## config.mk

```make
export PLATFORM = ihp-sg13g2
export DESIGN_NAME = ic_irq_sequencer
export DESIGN_NICKNAME = d
export VERILOG_FILES = /design/src/rtl/ic_irq_sequencer.sv
export SDC_FILE = /design/constraint.sdc
export NUM_CORES = 1
export LEC_CHECK = 0
export BUFFER_PORTS_ARGS = -buffer_cell sg13g2_buf_2
export CORE_UTILIZATION = 53
export CTS_CLUSTER_SIZE = 4
export DETAILED_ROUTE_END_ITERATION = 10
export GPL_TIMING_DRIVEN = 0
export HOLD_SLACK_MARGIN = 0.15
export PLACE_DENSITY_LB_ADDON = 0.12
export SYNTH_ARGS = -nofsm -noshare
export SYNTH_HDL_FRONTEND = slang
export SYNTH_SLANG_ARGS = --single-unit
```

## constraint.sdc

```tcl
create_clock -name clk -period 1.32 [get_ports clk]
set_input_delay 0.132 -clock clk [delete_from_list [all_inputs] [get_ports clk]]
set_output_delay 0.132 -clock clk [all_outputs]
set_load 0.05 [all_outputs]
```

## src/rtl/ic_irq_sequencer.sv

```systemverilog
// Interrupt sequencer: edge-captures 8 request lines into a masked pending
// register and offers one vector at a time to the CPU over valid/ready.
// Ports: clk, rstn (async low); irq_in[7:0] request levels;
//   cfg_we/cfg_addr/cfg_wdata/cfg_rdata register port
//   (0 MASK, 1 CTRL, 2 PENDING, 3 STATUS);
//   irq_valid/irq_vec/irq_ready vector offer; eoi end-of-interrupt;
//   in_service while servicing; timeout_irq one-cycle watchdog pulse.
module ic_irq_sequencer #(
    parameter int NUM_IRQ        = 8,
    parameter int TIMEOUT_CYCLES = 64
) (
    input  logic               clk,
    input  logic               rstn,
    input  logic [NUM_IRQ-1:0] irq_in,
    input  logic               cfg_we,
    input  logic [1:0]         cfg_addr,
    input  logic [7:0]         cfg_wdata,
    output logic [7:0]         cfg_rdata,
    output logic               irq_valid,
    output logic [2:0]         irq_vec,
    input  logic               irq_ready,
    input  logic               eoi,
    output logic               in_service,
    output logic               timeout_irq
);

    localparam int WDW = $clog2(TIMEOUT_CYCLES + 1);
    localparam logic [WDW-1:0] WD_LAST = WDW'(TIMEOUT_CYCLES - 1);

    typedef enum logic [1:0] {
        IDLE    = 2'd0,
        OFFER   = 2'd1,
        SERVICE = 2'd2
    } state_t;

    state_t             state_q, state_d;
    logic [NUM_IRQ-1:0] irq_q;
    logic [NUM_IRQ-1:0] pend_q, pend_d;
    logic [NUM_IRQ-1:0] mask_q, mask_d;
    logic [1:0]         ctrl_q, ctrl_d;
    logic [2:0]         last_q, last_d;
    logic               stky_q, stky_d;
    logic [2:0]         vec_q, vec_d;
    logic [WDW-1:0]     wd_q, wd_d;

    logic [NUM_IRQ-1:0] rise;
    logic [NUM_IRQ-1:0] sw_clr;
    logic [NUM_IRQ-1:0] hs_clr;
    logic               fire;
    logic [2:0]         sel_id;
    logic [2:0]         start;
    logic [2:0]         idx;
    logic               found;
    logic               wr_mask, wr_ctrl, wr_pend, wr_stat;

    assign wr_mask = cfg_we && (cfg_addr == 2'd0);
    assign wr_ctrl = cfg_we && (cfg_addr == 2'd1);
    assign wr_pend = cfg_we && (cfg_addr == 2'd2);
    assign wr_stat = cfg_we && (cfg_addr == 2'd3);

    // Masked edges are dropped here, never deferred.
    assign rise   = irq_in & ~irq_q & mask_q;
    assign sw_clr = wr_pend ? cfg_wdata : '0;

    // Wrapping search; fixed mode always starts at 0.
    always_comb begin
        start  = ctrl_q[0] ? last_q + 3'd1 : 3'd0;
        sel_id = '0;
        idx    = '0;
        found  = 1'b0;
        for (int i = 0; i < NUM_IRQ; i++) begin
            idx = start + 3'(i);
            if (!found && pend_q[idx]) begin
                sel_id = idx;
                found  = 1'b1;
            end
        end
    end

    always_comb begin
        state_d = state_q;
        vec_d   = vec_q;
        last_d  = last_q;
        wd_d    = wd_q;
        hs_clr  = '0;
        fire    = 1'b0;
        unique case (state_q)
            IDLE: begin
                wd_d = '0;
                if (ctrl_q[1] && (pend_q != '0)) begin
                    vec_d   = sel_id;
                    state_d = OFFER;
                end
            end
            OFFER: begin
                if (irq_ready) begin
                    hs_clr[vec_q] = 1'b1;
                    last_d        = vec_q;
                    wd_d          = '0;
                    state_d       = SERVICE;
                end
            end
            SERVICE: begin
                // eoi on the final cycle beats the watchdog.
                if (eoi) begin
                    wd_d    = '0;
                    state_d = IDLE;
                end else if (wd_q == WD_LAST) begin
                    fire    = 1'b1;
                    wd_d    = '0;
                    state_d = IDLE;
                end else begin
                    wd_d = wd_q + 1'b1;
                end
            end
            default: begin
                state_d = IDLE;
            end
        endcase
    end

    // New edges win over any clear of the same bit.
    assign pend_d = (pend_q & ~(sw_clr | hs_clr)) | rise;
    assign mask_d = wr_mask ? cfg_wdata : mask_q;
    assign ctrl_d = wr_ctrl ? cfg_wdata[1:0] : ctrl_q;
    assign stky_d = (stky_q & ~(wr_stat & cfg_wdata[3])) | fire;

    always_ff @(posedge clk or negedge rstn) begin
        if (!rstn) begin
            state_q <= IDLE;
            irq_q   <= '0;
            pend_q  <= '0;
            mask_q  <= '1;
            ctrl_q  <= 2'b10;
            last_q  <= 3'd7;
            stky_q  <= 1'b0;
            vec_q   <= '0;
            wd_q    <= '0;
        end else begin
            state_q <= state_d;
            irq_q   <= irq_in;
            pend_q  <= pend_d;
            mask_q  <= mask_d;
            ctrl_q  <= ctrl_d;
            last_q  <= last_d;
            stky_q  <= stky_d;
            vec_q   <= vec_d;
            wd_q    <= wd_d;
        end
    end

    assign irq_valid   = (state_q == OFFER);
    assign in_service  = (state_q == SERVICE);
    assign irq_vec     = vec_q;
    assign timeout_irq = fire;

    always_comb begin
        cfg_rdata = '0;
        unique case (cfg_addr)
            2'd0: cfg_rdata = mask_q;
            2'd1: cfg_rdata = {6'b0, ctrl_q};
            2'd2: cfg_rdata = pend_q;
            2'd3: cfg_rdata = {2'b0, irq_valid, in_service,
                               stky_q, last_q};
            default: cfg_rdata = '0;
        endcase
    end

endmodule

```

### Word level (Yosys, flattened, before mapping)

Index checks and enable logic that the tools add are counted.

| word-level totals | value |
|---|---|
| input port bits | 23 |
| logic and storage cells | 126 |
| output and inout port bits | 14 |
| flip-flop bits (word level) | 42 |

| cells by class | value |
|---|---|
| bitwise operators | 11 |
| equality and inequality tests | 9 |
| order comparisons | 10 |
| reductions and logical operators | 28 |
| multiplexer cells | 50 |
| add/subtract/negate cells | 9 |

Operators with widths:

| operator | number |
|---|---|
| $lt 3x4->1 const B | 9 |
| $pmux 8 s4 | 1 |
| $mux 3 | 9 |
| $and 8x8->8 | 3 |
| $bmux 1 s3 | 8 |
| $mux 8 | 3 |
| $mux 7 | 3 |
| $pmux 7 s3 | 1 |
| $mux 1 | 19 |
| $not 8->8 | 2 |
| $or 8x8->8 | 2 |
| $logic_and 1x1->1 | 13 |
| $add 3x3->3 const B | 4 |
| $mux 2 | 4 |
| $reduce_bool 8->1 | 1 |
| $add 7x1->7 const B | 1 |
| $eq 7x6->1 const B | 1 |
| $logic_not 1->1 | 7 |
| $add 3x1->3 const B | 2 |
| $add 3x2->3 const B | 2 |
| $eq 2x2->1 const B | 3 |
| $pmux 2 s3 | 1 |
| $reduce_and 2->1 | 3 |
| $eq 2x1->1 const B | 2 |
| other kinds (11) | 13 |

### Depth between registers and ports, before layout

Gate-level depths: netlist of the first run.

| depth | value |
|---|---|
| word-level depth | 26 |
| depth in mapped cells | 10 |
| mapped depth without buffers | 8 |

### Least setup slack after synthesis of the first run

OpenSTA, ideal clock, no wires.

| timing | value |
|---|---|
| path type | register -> register |
| start | register state_q[1] |
| end | register stky_q |
| required time | 1196 ps |
| data arrival time | 1597 ps |
| path buffers | 0 |
| clock period less this slack | 1722 ps |
| library setup time | 124 ps |
| cell stages (with the launch flop) | 5 |
| slack | -402 ps |
| cells stage by stage | dfrbpq_1 -> nor2b_1 -> nand2b_1 -> nor3_1 -> a21o_1 |

| between the ends | value |
|---|---|
| word-level cells in the longest chain between the ends | 3 |

RTL lines:

| element | line | RTL |
|---|---|---|
| start: declaration | 36 | `state_t state_q, state_d;` |
| start signal: assignment | 140 | `state_q <= state_d;` |
| $eq 2x2->1 | n/a |  |
| named net in_service | 23 | `output logic in_service,` |
| $mux 1 | 87 | `unique case (state_q)` |
| named net timeout_irq | 24 | `output logic timeout_irq` |
| $or 1x1->1 | 126 | `assign stky_d = (stky_q & ~(wr_stat & cfg_wdata[3])) \| fire;` |
| named net stky_d | 42 | `logic stky_q, stky_d;` |
| end signal: assignment | 146 | `stky_q <= stky_d;` |
| end: declaration | 42 |  |

The timed path passes the listed nets, and every way through them passes these cells.
A chain may end at the register's enable or synchronous reset.

### Worst setup path after layout of the first run

| timing | value |
|---|---|
| start | register last_q[1] |
| end | register vec_q[0], in the netlist irq_vec[0] |

| between the ends | value |
|---|---|
| word-level cells in the longest chain between the ends | 26 |

RTL lines:

| element | line | RTL |
|---|---|---|
| start: declaration | 41 | `logic [2:0] last_q, last_d;` |
| start signal: assignment | 145 | `last_q <= last_d;` |
| $add 3x1->3 * | 67 | `start = ctrl_q[0] ? last_q + 3'd1 : 3'd0;` |
| $mux 3 * | 67 |  |
| branches (longest 23 deep; another with $add 3x1->3) | n/a |  |
| $mux 3 * | 73 | `if (!found && pend_q[idx]) begin` |
| end signal: assignment | 147 | `vec_q <= vec_d;` |
| end: declaration | 43 | `logic [2:0] vec_q, vec_d;` |

Every way passes the cells marked *. The select of a mux whose other input is x is not followed.

==> flow_metrics.tcl, run 1 <==
set metrics [dict create \
    hold_path_class "in -> reg" \
    highest_layer "Metal5" \
    start_util_pct 55.7 \
    total_leakage_power_nw 202 \
    drcViolationCount 0 \
    holdPathStages 3 \
    portBuffers 36 \
    violations "negative setup slack" \
    fin_crit_ns 1.59 \
    dp_hpwl_um 9400 \
    syn_to_final_growth_pct 34.1 \
    placed_area_sq_um 5630 \
    timing.hold.ws_ns 0.179 \
    yosysMostFrequentCell "o21ai_1" \
    setup_violations 3 \
    clk_latency_ns 0.23 \
    drive_gt1_share_pct 21.4 \
    grt_max_degree 9 \
    clk_pin_slew_ns 0.05 \
    pre_cts_slack_ns -0.501 \
    first_iter_violations 323 \
    wl_um 13600 \
    grt_usage_pct 10.3 \
    ys_warn_count 1 \
    yosysTopAreaCell "dfrbpq_1" \
    cts_buffers 9 \
    root_buffer "buf_4" \
    fin_ws_ns -0.271 \
    worstPathRequired_ns 1.40 \
    ys_seq_area_share_pct 39.9 \
    h-tree-depth 3 \
    criticalPathCategory "reg -> reg" \
    antennaDiodeCount 0 \
    max_cap_violations 0 \
    outcome "finished with violations" \
    fmax_mhz 628 \
    rows 25 \
    route.metal4.wl_um 1300 \
    synth.top_cells.by_count "o21ai_1 (49), nand2_1 (47), dfrbpq_1 (42), a21oi_1 (32), nor2_1 (24)" \
    nets 520 \
    drtAntennaViolNets 0 \
    finalHoldViolations 0 \
    first_pass_iters 4 \
    cts_buffer_depth 2 \
    ys_types 34 \
    syn_area_sq_um 5150 \
    syn_area_per_cell_sq_um 14.2 \
    synth_top_area_share_pct 39.9 \
    peakVddDrop_mv 15.2 \
    antenna_found_initial 0 \
    slew_headroom_pct 86.8 \
    first_global_vias 3213 \
    dieArea_sq_um 17900 \
    grt.overflow.total 0 \
    die_w_um 134 \
    r2r_cells 11 \
    synth-main-ff-cell "dfrbpq_1" \
    final.setup.tns_ns -0.755 \
    drv_fanout 0 \
    cts_num_sinks 42 \
    die_h_um 134 \
    metal2_length_um 6610 \
    vias 3347 \
    synthTopCellsByArea "dfrbpq_1 (40%), o21ai_1 (8.6%), nand2_1 (6.6%), a21oi_1 (5.6%), mux2_1 (3.9%)" \
    crit_path_end_kind "flop" \
    wire_per_inst_um 27.2 \
    routabilityCongestion 0.520 \
    setup.worst_path.start_class "flop" \
    grt_first_pass_wirelength_um 20500 \
    crit_fanout 7 \
    ioPinCount 37 \
    rsz0062_at_grt "true" \
    nWellTaps 0 \
    critPathArrivalTime_ns 1.67 \
    vias_per_cell 6.68 \
    skew_ns 0.00640 \
    cts_tree "done" \
    reg2reg_slack_ns -0.27 \
    p_per_area_nw_per_um2 960 \
    syn_inst 362 \
    slew_viol_final 0 \
    fin_crit_sh_pct 121 \
    dr_wl_metal3_um 5680 \
    core-area_sq_um 9250 \
    syn_nets 385 \
    postLayoutCellArea_sq_um 6910 \
    ys_ff_latch 42 \
    tightest_slew_ns 0.330 \
]
==> final timing paths <==
check,from,endpoint
worst max-delay path,last_q[1]$_DFFE_PN1P_,irq_vec[0]$_DFFE_PN0P_
max in group asynchronous,rstn,pend_q[5]$_DFF_PN0_
min in group asynchronous,rstn,wd_q[2]$_DFFE_PN0P_
worst max register to register,last_q[1]$_DFFE_PN1P_,irq_vec[0]$_DFFE_PN0P_
worst min-delay path,cfg_we,stky_q$_DFF_PN0_
worst min register to register,irq_q[4]$_DFF_PN0_,pend_q[4]$_DFF_PN0_
==> stage by stage <==
| stage | total power, W | util [%] | instances |
|---|---|---|---|
| final | 0.00663 | 74.7 | 501 |
| after global placement | 0.00497 | 59.4 | 398 |
| after floorplan | 0.00430 | - | 362 |
| after global routing | 0.00697 | 74.7 | 501 |
| after CTS | 0.00627 | 72.3 | 480 |
| after detailed placement | 0.00506 | 60.8 | 416 |
==> worst max-delay path, stage by stage (launching register included) <==
cell	delay, ns
dfrbpq_2	0.20
buf_8	0.08
buf_16	0.07
buf_1	0.07
inv_2	0.09
nor2_1	0.07
a221oi_1	0.22
a22oi_1	0.19
or4_1	0.25
nand3_1	0.06
a21oi_1	0.06
a221oi_1	0.09
==> final cells by class <==
cell class,count,area [sq um]
repair buffers,124,1380
inverters,19,109
flip-flops and latches,42,2070
clock buffers,9,131
multi-input cells,285,2930
plain buffers,16,263
clock inverters,6,32.7
fillers,404,2340
==> report_power, final <==
| group | internal [W] | total, W | switching [W] |
|---|---|---|---|
| clock | 0.000264 | 0.000562 | 0.000298 |
| sequential | 0.00212 | 0.00240 | 0.000281 |
| combinational | 0.00167 | 0.00367 | 0.00200 |
| total | 0.00405 | 0.00663 | 0.00258 |
==> sequential cells by signal, summed over array words and instances, names as in the netlist <==
register,count
wd_q,7
last_q,3
state_q,2
irq_q,8
pend_q,8
mask_q,8
stky_q,1
irq_vec,3
ctrl_q,2
==> cells by family after synthesis <==
| kind of cell | synth area share, % |
|---|---|
| flops | 39.9 |
| mux | 6.48 |
| compound gates | 18.8 |
| xor+xnor | 0.563 |
| buf+inv | 5.42 |
| simple gates | 28.8 |
==> what timing repair did <==
item | CTS | global route
endpoints found under the hold margin | 28 | 0
pin swaps | 23 | 18
hold buffers | 18 | 0
gates resized for setup | 52 | 14
endpoints found under the setup margin | 7 | 11
setup buffers | 31 | 21
==> metal layers <==
layer | vias up | track usage (%)
Metal1 | 1593 | -
Metal2 | 1538 | 25.9
Metal3 | 214 | 15.3
Metal4 | 2 | 1.56
Metal5 | - | 0
==> cells in the final DEF (no fill, tap or decap), types with 7 or more instances in the layout <==
master         count
buf_1             62
o21ai_1           49
buf_2             44
nand2_1           42
dfrbpq_1          37
a21oi_1           27
nand3_1           22
inv_1             22
nor2_1            19
nand2b_1          18
dlygate4sd3_1     18
mux2_1            11
buf_4             10
buf_8              9
a22oi_1            9
nor3_1             8
and2_1             7
(Power assumes the default switching activity.)
==> inputs of run 2 (changes only) <==
--- a/config.mk
+++ b/config.mk
@@ -6,7 +6,8 @@
 export NUM_CORES = 1
 export LEC_CHECK = 0
 export BUFFER_PORTS_ARGS = -buffer_cell sg13g2_buf_2
-export CORE_UTILIZATION = 53
+export CORE_UTILIZATION = 54
+export CTS_BUF_LIST = sg13g2_buf_8
 export CTS_CLUSTER_SIZE = 4
 export DETAILED_ROUTE_END_ITERATION = 10
 export GPL_TIMING_DRIVEN = 0
==> run 2 against run 1 <==
The run still ends with negative setup slack unresolved; combinational power down 4%; worst hold slack improved by 0.063 ns; first-iteration DRC count rose by 7.7%; critical path depth is 1 lower; via count fell by 2.2%; count of clock-buffer cells in the layout did not move; sequential power is essentially flat; highest routed layer unchanged.
==> flow_metrics.tcl, run 2 (synthesis gave the netlist of run 1 again) <==
set metrics [dict create \
    place_inst 417 \
    antennaDiodeCount 0 \
    cp_num_buf_inv 2 \
    skew_ns 0.00496 \
    nWellTaps 0 \
    first_global_vias 3136 \
    wl_um 13600 \
    criticalPathCategory "reg -> reg" \
    metal2_length_um 6620 \
    reg2reg_slack_ns -0.31 \
    worstSetupEndpoint "irq_vec[1]$_DFFE_PN0P_" \
    root_buffer "buf_8" \
    cpMostUsedCell "nand4_1" \
    first_pass_iters 5 \
    max_stage_delay_ns 0.21 \
    path_delay_family "simple AND/OR/NAND/NOR gates" \
    grt_max_degree 9 \
    dieArea_sq_um 17600 \
    vias 3275 \
    crit_path_start "last_q[2]$_DFFE_PN1P_" \
    r2r_cells 10 \
    cp_num_cells 10 \
    crit_path_end_kind "flop" \
    reg2reg_from "last_q[2]$_DFFE_PN1P_" \
    ff_latch_area_sq_um 2070 \
    dr_wl_metal3_um 5520 \
    slew_headroom_pct 85.9 \
    drtAntennaViolNets 0 \
    dp_hpwl_um 9360 \
    total_leakage_power_nw 202 \
    crit_chain "buf_2 > buf_4 > xor2_1 > a21oi_2 > nor3_2 > or3_1 > or4_1 > nand4_1 > nand4_1 > nand4_1" \
    cts_tree "done" \
    route.metal4.wl_um 1390 \
    routabilityCongestion 0.514 \
    cts_num_sinks 42 \
    grt_usage_pct 10.3 \
    core-area_sq_um 9210 \
    rows 25 \
    portBuffers 36 \
    drive_gt1_share_pct 21.1 \
    violations "negative setup slack" \
    clk_latency_ns 0.18 \
    wire_per_inst_um 28.1 \
    crit_fanout 8 \
    p_per_area_nw_per_um2 996 \
    ioPinCount 37 \
    final.setup.tns_ns -0.769 \
    setup.worst_path.start_class "flop" \
    fin_crit_ns 1.63 \
    syn_to_final_growth_pct 32.5 \
    final_cell_mix "o21ai_1 (49), buf_1 (47), nand2_1 (43), buf_2 (40), dfrbpq_1 (36)" \
    nets 502 \
    clk_pin_slew_ns 0.03 \
    fin_crit_sh_pct 123 \
    multi_input_area_sq_um 2930 \
    cts_buffers 9 \
    fmax_mhz 614 \
    top_regs "irq_q x8, mask_q x8, pend_q x8" \
    reg2reg_to "irq_vec[1]$_DFFE_PN0P_" \
    worstPathRequired_ns 1.36 \
    grt.overflow.total 0 \
    hold_path_class "in -> reg" \
    drcViolationCount 0 \
    cts_buffer_depth 2 \
    instances_no_fill 483 \
    vias_per_cell 6.78 \
    antenna_found_initial 0 \
    peakVddDrop_mv 9.02 \
    tightest_slew_ns 0.354 \
    mostFrequentLayoutCell "o21ai_1" \
    fillers 421 \
    grt_first_pass_wirelength_um 20200 \
    die_w_um 133 \
    outcome "finished with violations" \
    setup_violations 3 \
    drv_fanout 0 \
    fin_ws_ns -0.309 \
    slowest_stage "dfrbpq_2" \
    h-tree-depth 3 \
    max_cap_violations 0 \
    start_util_pct 56.0 \
    finalHoldViolations 0 \
    first_iter_violations 348 \
    die_h_um 133 \
    slew_viol_final 0 \
    rsz0062_at_grt "true" \
    critPathArrivalTime_ns 1.67 \
]
## run 2: worst min-delay path by stage
stage                     startpoint                 end  cells past startpoint
after floorplan            irq_in[0]  irq_q[0]$_DFF_PN0_                      0
after global placement     irq_in[0]  irq_q[0]$_DFF_PN0_                      1
after detailed placement   irq_in[4]  irq_q[4]$_DFF_PN0_                      1
after CTS                     cfg_we    stky_q$_DFF_PN0_                      3
after global routing          cfg_we    stky_q$_DFF_PN0_                      3
final                         cfg_we    stky_q$_DFF_PN0_                      3
## run 2: area by class of cell
cell class / count / area share [%]
timing repair buffer: 106 / 18.1
clock buffer: 9 / 3.11
clock inverter: 6 / 0.478
multi-input combinational: 285 / 42.9
inverter: 19 / 1.59
buffer: 16 / 3.53
sequential: 42 / 30.3
## run 2: timing repair
action / in CTS / in global routing
hold buffers: 17 / 0
gates resized for setup: 47 / 12
setup buffers: 19 / 15
endpoints found under the hold margin: 25 / 0
pin swaps: 25 / 17
endpoints found under the setup margin: 6 / 8
## run 2: per-stage QoR
step	utilization [%]	hold WS [ns]	power (W)	area, sq um	setup WS [ns]
floorplan	-	0.164	0.00430	5170	0.00734
global placement	59.7	0.229	0.00495	5500	-0.203
detailed placement	61.2	0.231	0.00504	5640	-0.500
CTS	71.4	0.236	0.00636	6580	-0.164
global route	74.2	0.241	0.00713	6830	-0.387
finish	74.2	0.242	0.00680	6830	-0.309
## run 2: worst min-delay path, delay by kind of cell
family          cells  cell delay [ns]
compound gates      1             0.10
simple gates        1             0.06
buf+inv             1             0.07
## run 2: power breakdown
part | total (W) | internal (W) | switching (W)
Sequential | 0.00241 | 0.00212 | 0.000288
Clock | 0.000875 | 0.000515 | 0.000360
Combinational | 0.00352 | 0.00158 | 0.00194
## run 2: metal layers
layer / share of wire [%] / up-vias / track usage, %
Metal1: - / 1563 / -
Metal2: 49 / 1503 / 26.9
Metal3: 41 / 203 / 15.2
Metal4: 10 / 6 / 0.854
Metal5: 0.31 / - / 0
==> inputs of run 3 (changes only) <==
--- a/config.mk
+++ b/config.mk
@@ -5,6 +5,7 @@
 export SDC_FILE = /design/constraint.sdc
 export NUM_CORES = 1
 export LEC_CHECK = 0
+export ABC_AREA = 1
 export BUFFER_PORTS_ARGS = -buffer_cell sg13g2_buf_2
 export CORE_UTILIZATION = 54
 export CTS_BUF_LIST = sg13g2_buf_8
==> run 3 against run 2 <==
The run still ends with negative setup slack unresolved; final cell count shrank 3.3%; routed wire length shrank 22%; largest power group unchanged; highest routed layer is now Metal4; sequential share of layout area grew 4.1 points; largest cell class unchanged; sequential power shrank 5%; worst hold slack lost 0.018 ns; utilization shrank 2.5 points; first-iteration DRC count shrank 32%; fmax shrank 2.7%; die area shrank 7.6%; critical path depth grew 6; synthesized cell count shrank 2.5%; global-route usage shrank 1.1 points.
==> flow_metrics.tcl, run 3 <==
set metrics [dict create \
    slew_viol_final 0 \
    drive_gt1_share_pct 20.6 \
    cts_num_sinks 42 \
    cts_buffers 9 \
    postLayoutCellArea_sq_um 6000 \
    max_stage_delay_ns 0.20 \
    root_buffer "buf_8" \
    clk_pin_slew_ns 0.03 \
    syn_inst 353 \
    synth_comb_area_leader "simple AND/OR/NAND/NOR gates" \
    slew_headroom_pct 86.1 \
    synthMuxAreaShare_pct 0 \
    hold_path_class "in -> reg" \
    setup.worst_path.start_class "flop" \
    violations "negative setup slack" \
    nets 486 \
    dp_hpwl_um 7580 \
    vias_per_cell 5.83 \
    final.setup.tns_ns -0.952 \
    cts_tree "done" \
    dieArea_sq_um 16300 \
    grt.overflow.total 0 \
    tightest_slew_ns 0.349 \
    worstPathRequired_ns 1.37 \
    peakVddDrop_mv 14.2 \
    synthTopCellsByArea "dfrbpq_1 (45%), nand2_1 (15%), o21ai_1 (9.0%), inv_1 (5.9%), nand3_1 (5.1%)" \
    cts_buffer_depth 2 \
    synth.top_cells.by_count "nand2_1 (93), inv_1 (50), o21ai_1 (46), dfrbpq_1 (42), nand3_1 (26)" \
    first_pass_iters 4 \
    wire_per_inst_um 22.8 \
    ioPinCount 37 \
    top_regs "irq_q x8, mask_q x8, pend_q x8" \
    yosysMostFrequentCell "nand2_1" \
    total_leakage_power_nw 188 \
    syn_to_final_growth_pct 29.7 \
    syn_area_per_cell_sq_um 13.1 \
    multi_input_area_sq_um 2280 \
    die_w_um 128 \
    drcViolationCount 0 \
    critPathArrivalTime_ns 1.72 \
    setup_violations 3 \
    start_util_pct 55.3 \
    skew_ns 0.00352 \
    portBuffers 36 \
    first_iter_violations 236 \
    ys_types 28 \
    rsz0062_at_grt "true" \
    wl_um 10700 \
    fin_util_pct 71.7 \
    antenna_found_initial 0 \
    synth-main-ff-cell "dfrbpq_1" \
    synth_top_area_share_pct 44.5 \
    synth-xor-area-share_pct 0.942 \
    nWellTaps 0 \
    grt_first_pass_wirelength_um 16600 \
    fin_crit_sh_pct 127 \
    slowest_stage "dfrbpq_2" \
    fmax_mhz 597 \
    yosysTopAreaCell "dfrbpq_1" \
    die_h_um 128 \
    drv_fanout 0 \
    ys_warn_count 1 \
    instances_no_fill 467 \
    criticalPathCategory "reg -> reg" \
    p_per_area_nw_per_um2 1000 \
    ys_ff_latch 42 \
    first_global_vias 2688 \
    cpMostUsedCell "nor2_2" \
    core-area_sq_um 8360 \
    h-tree-depth 3 \
    crit_path_end_kind "flop" \
    syn_area_sq_um 4620 \
    syn_nets 376 \
    finalHoldViolations 0 \
    drtAntennaViolNets 0 \
    crit_chain "buf_16 > buf_1 > nor2_2 > nor3_2 > buf_1 > xnor2_1 > nor2_1 > nor2_2 > nand3_1 > buf_4 > nor2_2 > nand2_2 > o21ai_1 > nand2_1 > nor2b_1 > nor2b_1" \
    vias 2724 \
    clk_latency_ns 0.17 \
    yosys.area_share.simple_pct 32.2 \
    synth_compound_area_share_pct 14.2 \
    placed_area_sq_um 5050 \
    rows 24 \
    final_cell_mix "nand2_1 (84), inv_1 (54), o21ai_1 (46), buf_1 (40)" \
    ff_latch_area_sq_um 2060 \
    mostFrequentLayoutCell "nand2_1" \
    routabilityCongestion 0.492 \
    fin_crit_ns 1.68 \
    crit_fanout 6 \
    max_cap_violations 0 \
    antennaDiodeCount 0 \
    grt_usage_pct 9.27 \
    fillers 413 \
    place_inst 401 \
    fin_ws_ns -0.355 \
    grt_max_degree 9 \
    outcome "finished with violations" \
    ys_seq_area_share_pct 44.5 \
]
==> run 3: path summary, 6_finish.rpt <==
| check | slack [ns] | cells past startpoint | start | end |
|---|---|---|---|---|
| max | -0.36 | 16 | last_q[0]$_DFFE_PN1P_ | irq_vec[1]$_DFFE_PN0P_ |
| min | 0.22 | 4 | eoi | wd_q[3]$_DFFE_PN0P_ |
| max reg2reg | -0.36 | 16 | last_q[0]$_DFFE_PN1P_ | irq_vec[1]$_DFFE_PN0P_ |
| min reg2reg | 0.26 | 1 | irq_q[2]$_DFF_PN0_ | pend_q[2]$_DFF_PN0_ |
| max in group asynchronous | 0.19 | 5 | rstn | irq_q[4]$_DFF_PN0_ |
| min in group asynchronous | 0.31 | 2 | rstn | pend_q[1]$_DFF_PN0_ |
==> run 3: critical path, delay by kind of cell, from the launching register on <==
kind | cells | cell delay, ns
compound gates | 1 | 0.11
buf+inv | 4 | 0.38
flops | 1 | 0.20
xor+xnor | 1 | 0.10
simple gates | 10 | 0.76
==> run 3: power breakdown <==
group | internal (W) | switching, W
Combinational | 0.00118 | 0.00167
Sequential | 0.00210 | 0.000199
Clock | 0.000515 | 0.000344
==> run 3: area by class of cell <==
cell class	instances	area share, %
clock inverter	6	0.545
clock buffer	9	3.54
inverter	51	4.78
buffer	3	0.908
sequential	42	34.4
multi-input combinational	256	38.0
timing repair buffer	100	17.8
==> run 3: timing repair <==
item,in CTS,in global routing
hold endpoints to repair,25,0
gates cloned,0,0
pin swaps,14,10
gates resized for setup,26,14
setup endpoints to repair,4,9
hold buffers,17,0
setup buffers,29,6
==> run 3: cells by family after synthesis <==
family | after synthesis
AOI/OAI and AO/OA | 70
xor gates and xnor gates | 3
buffers and inverters | 55
DFF | 42
and+or+nand+nor | 183
==> run 3: per-stage QoR <==
stage	power [W]	setup slack, ns	hold WS [ns]
2_1_floorplan	0.00400	-0.124	0.164
3_3_place_gp	0.00450	-0.334	0.229
3_5_place_dp	0.00458	-0.810	0.230
4_1_cts	0.00584	-0.333	0.239
5_1_grt	0.00640	-0.496	0.220
6_report	0.00601	-0.355	0.224
==> run 3: layer usage <==
layer	up-vias	global-route usage [%]	wire, um
Metal2	1209	24.8	5660
Metal3	114	13.3	4270
Metal1	1401	-	-
Metal5	-	0	0
Metal4	0	0.353	722
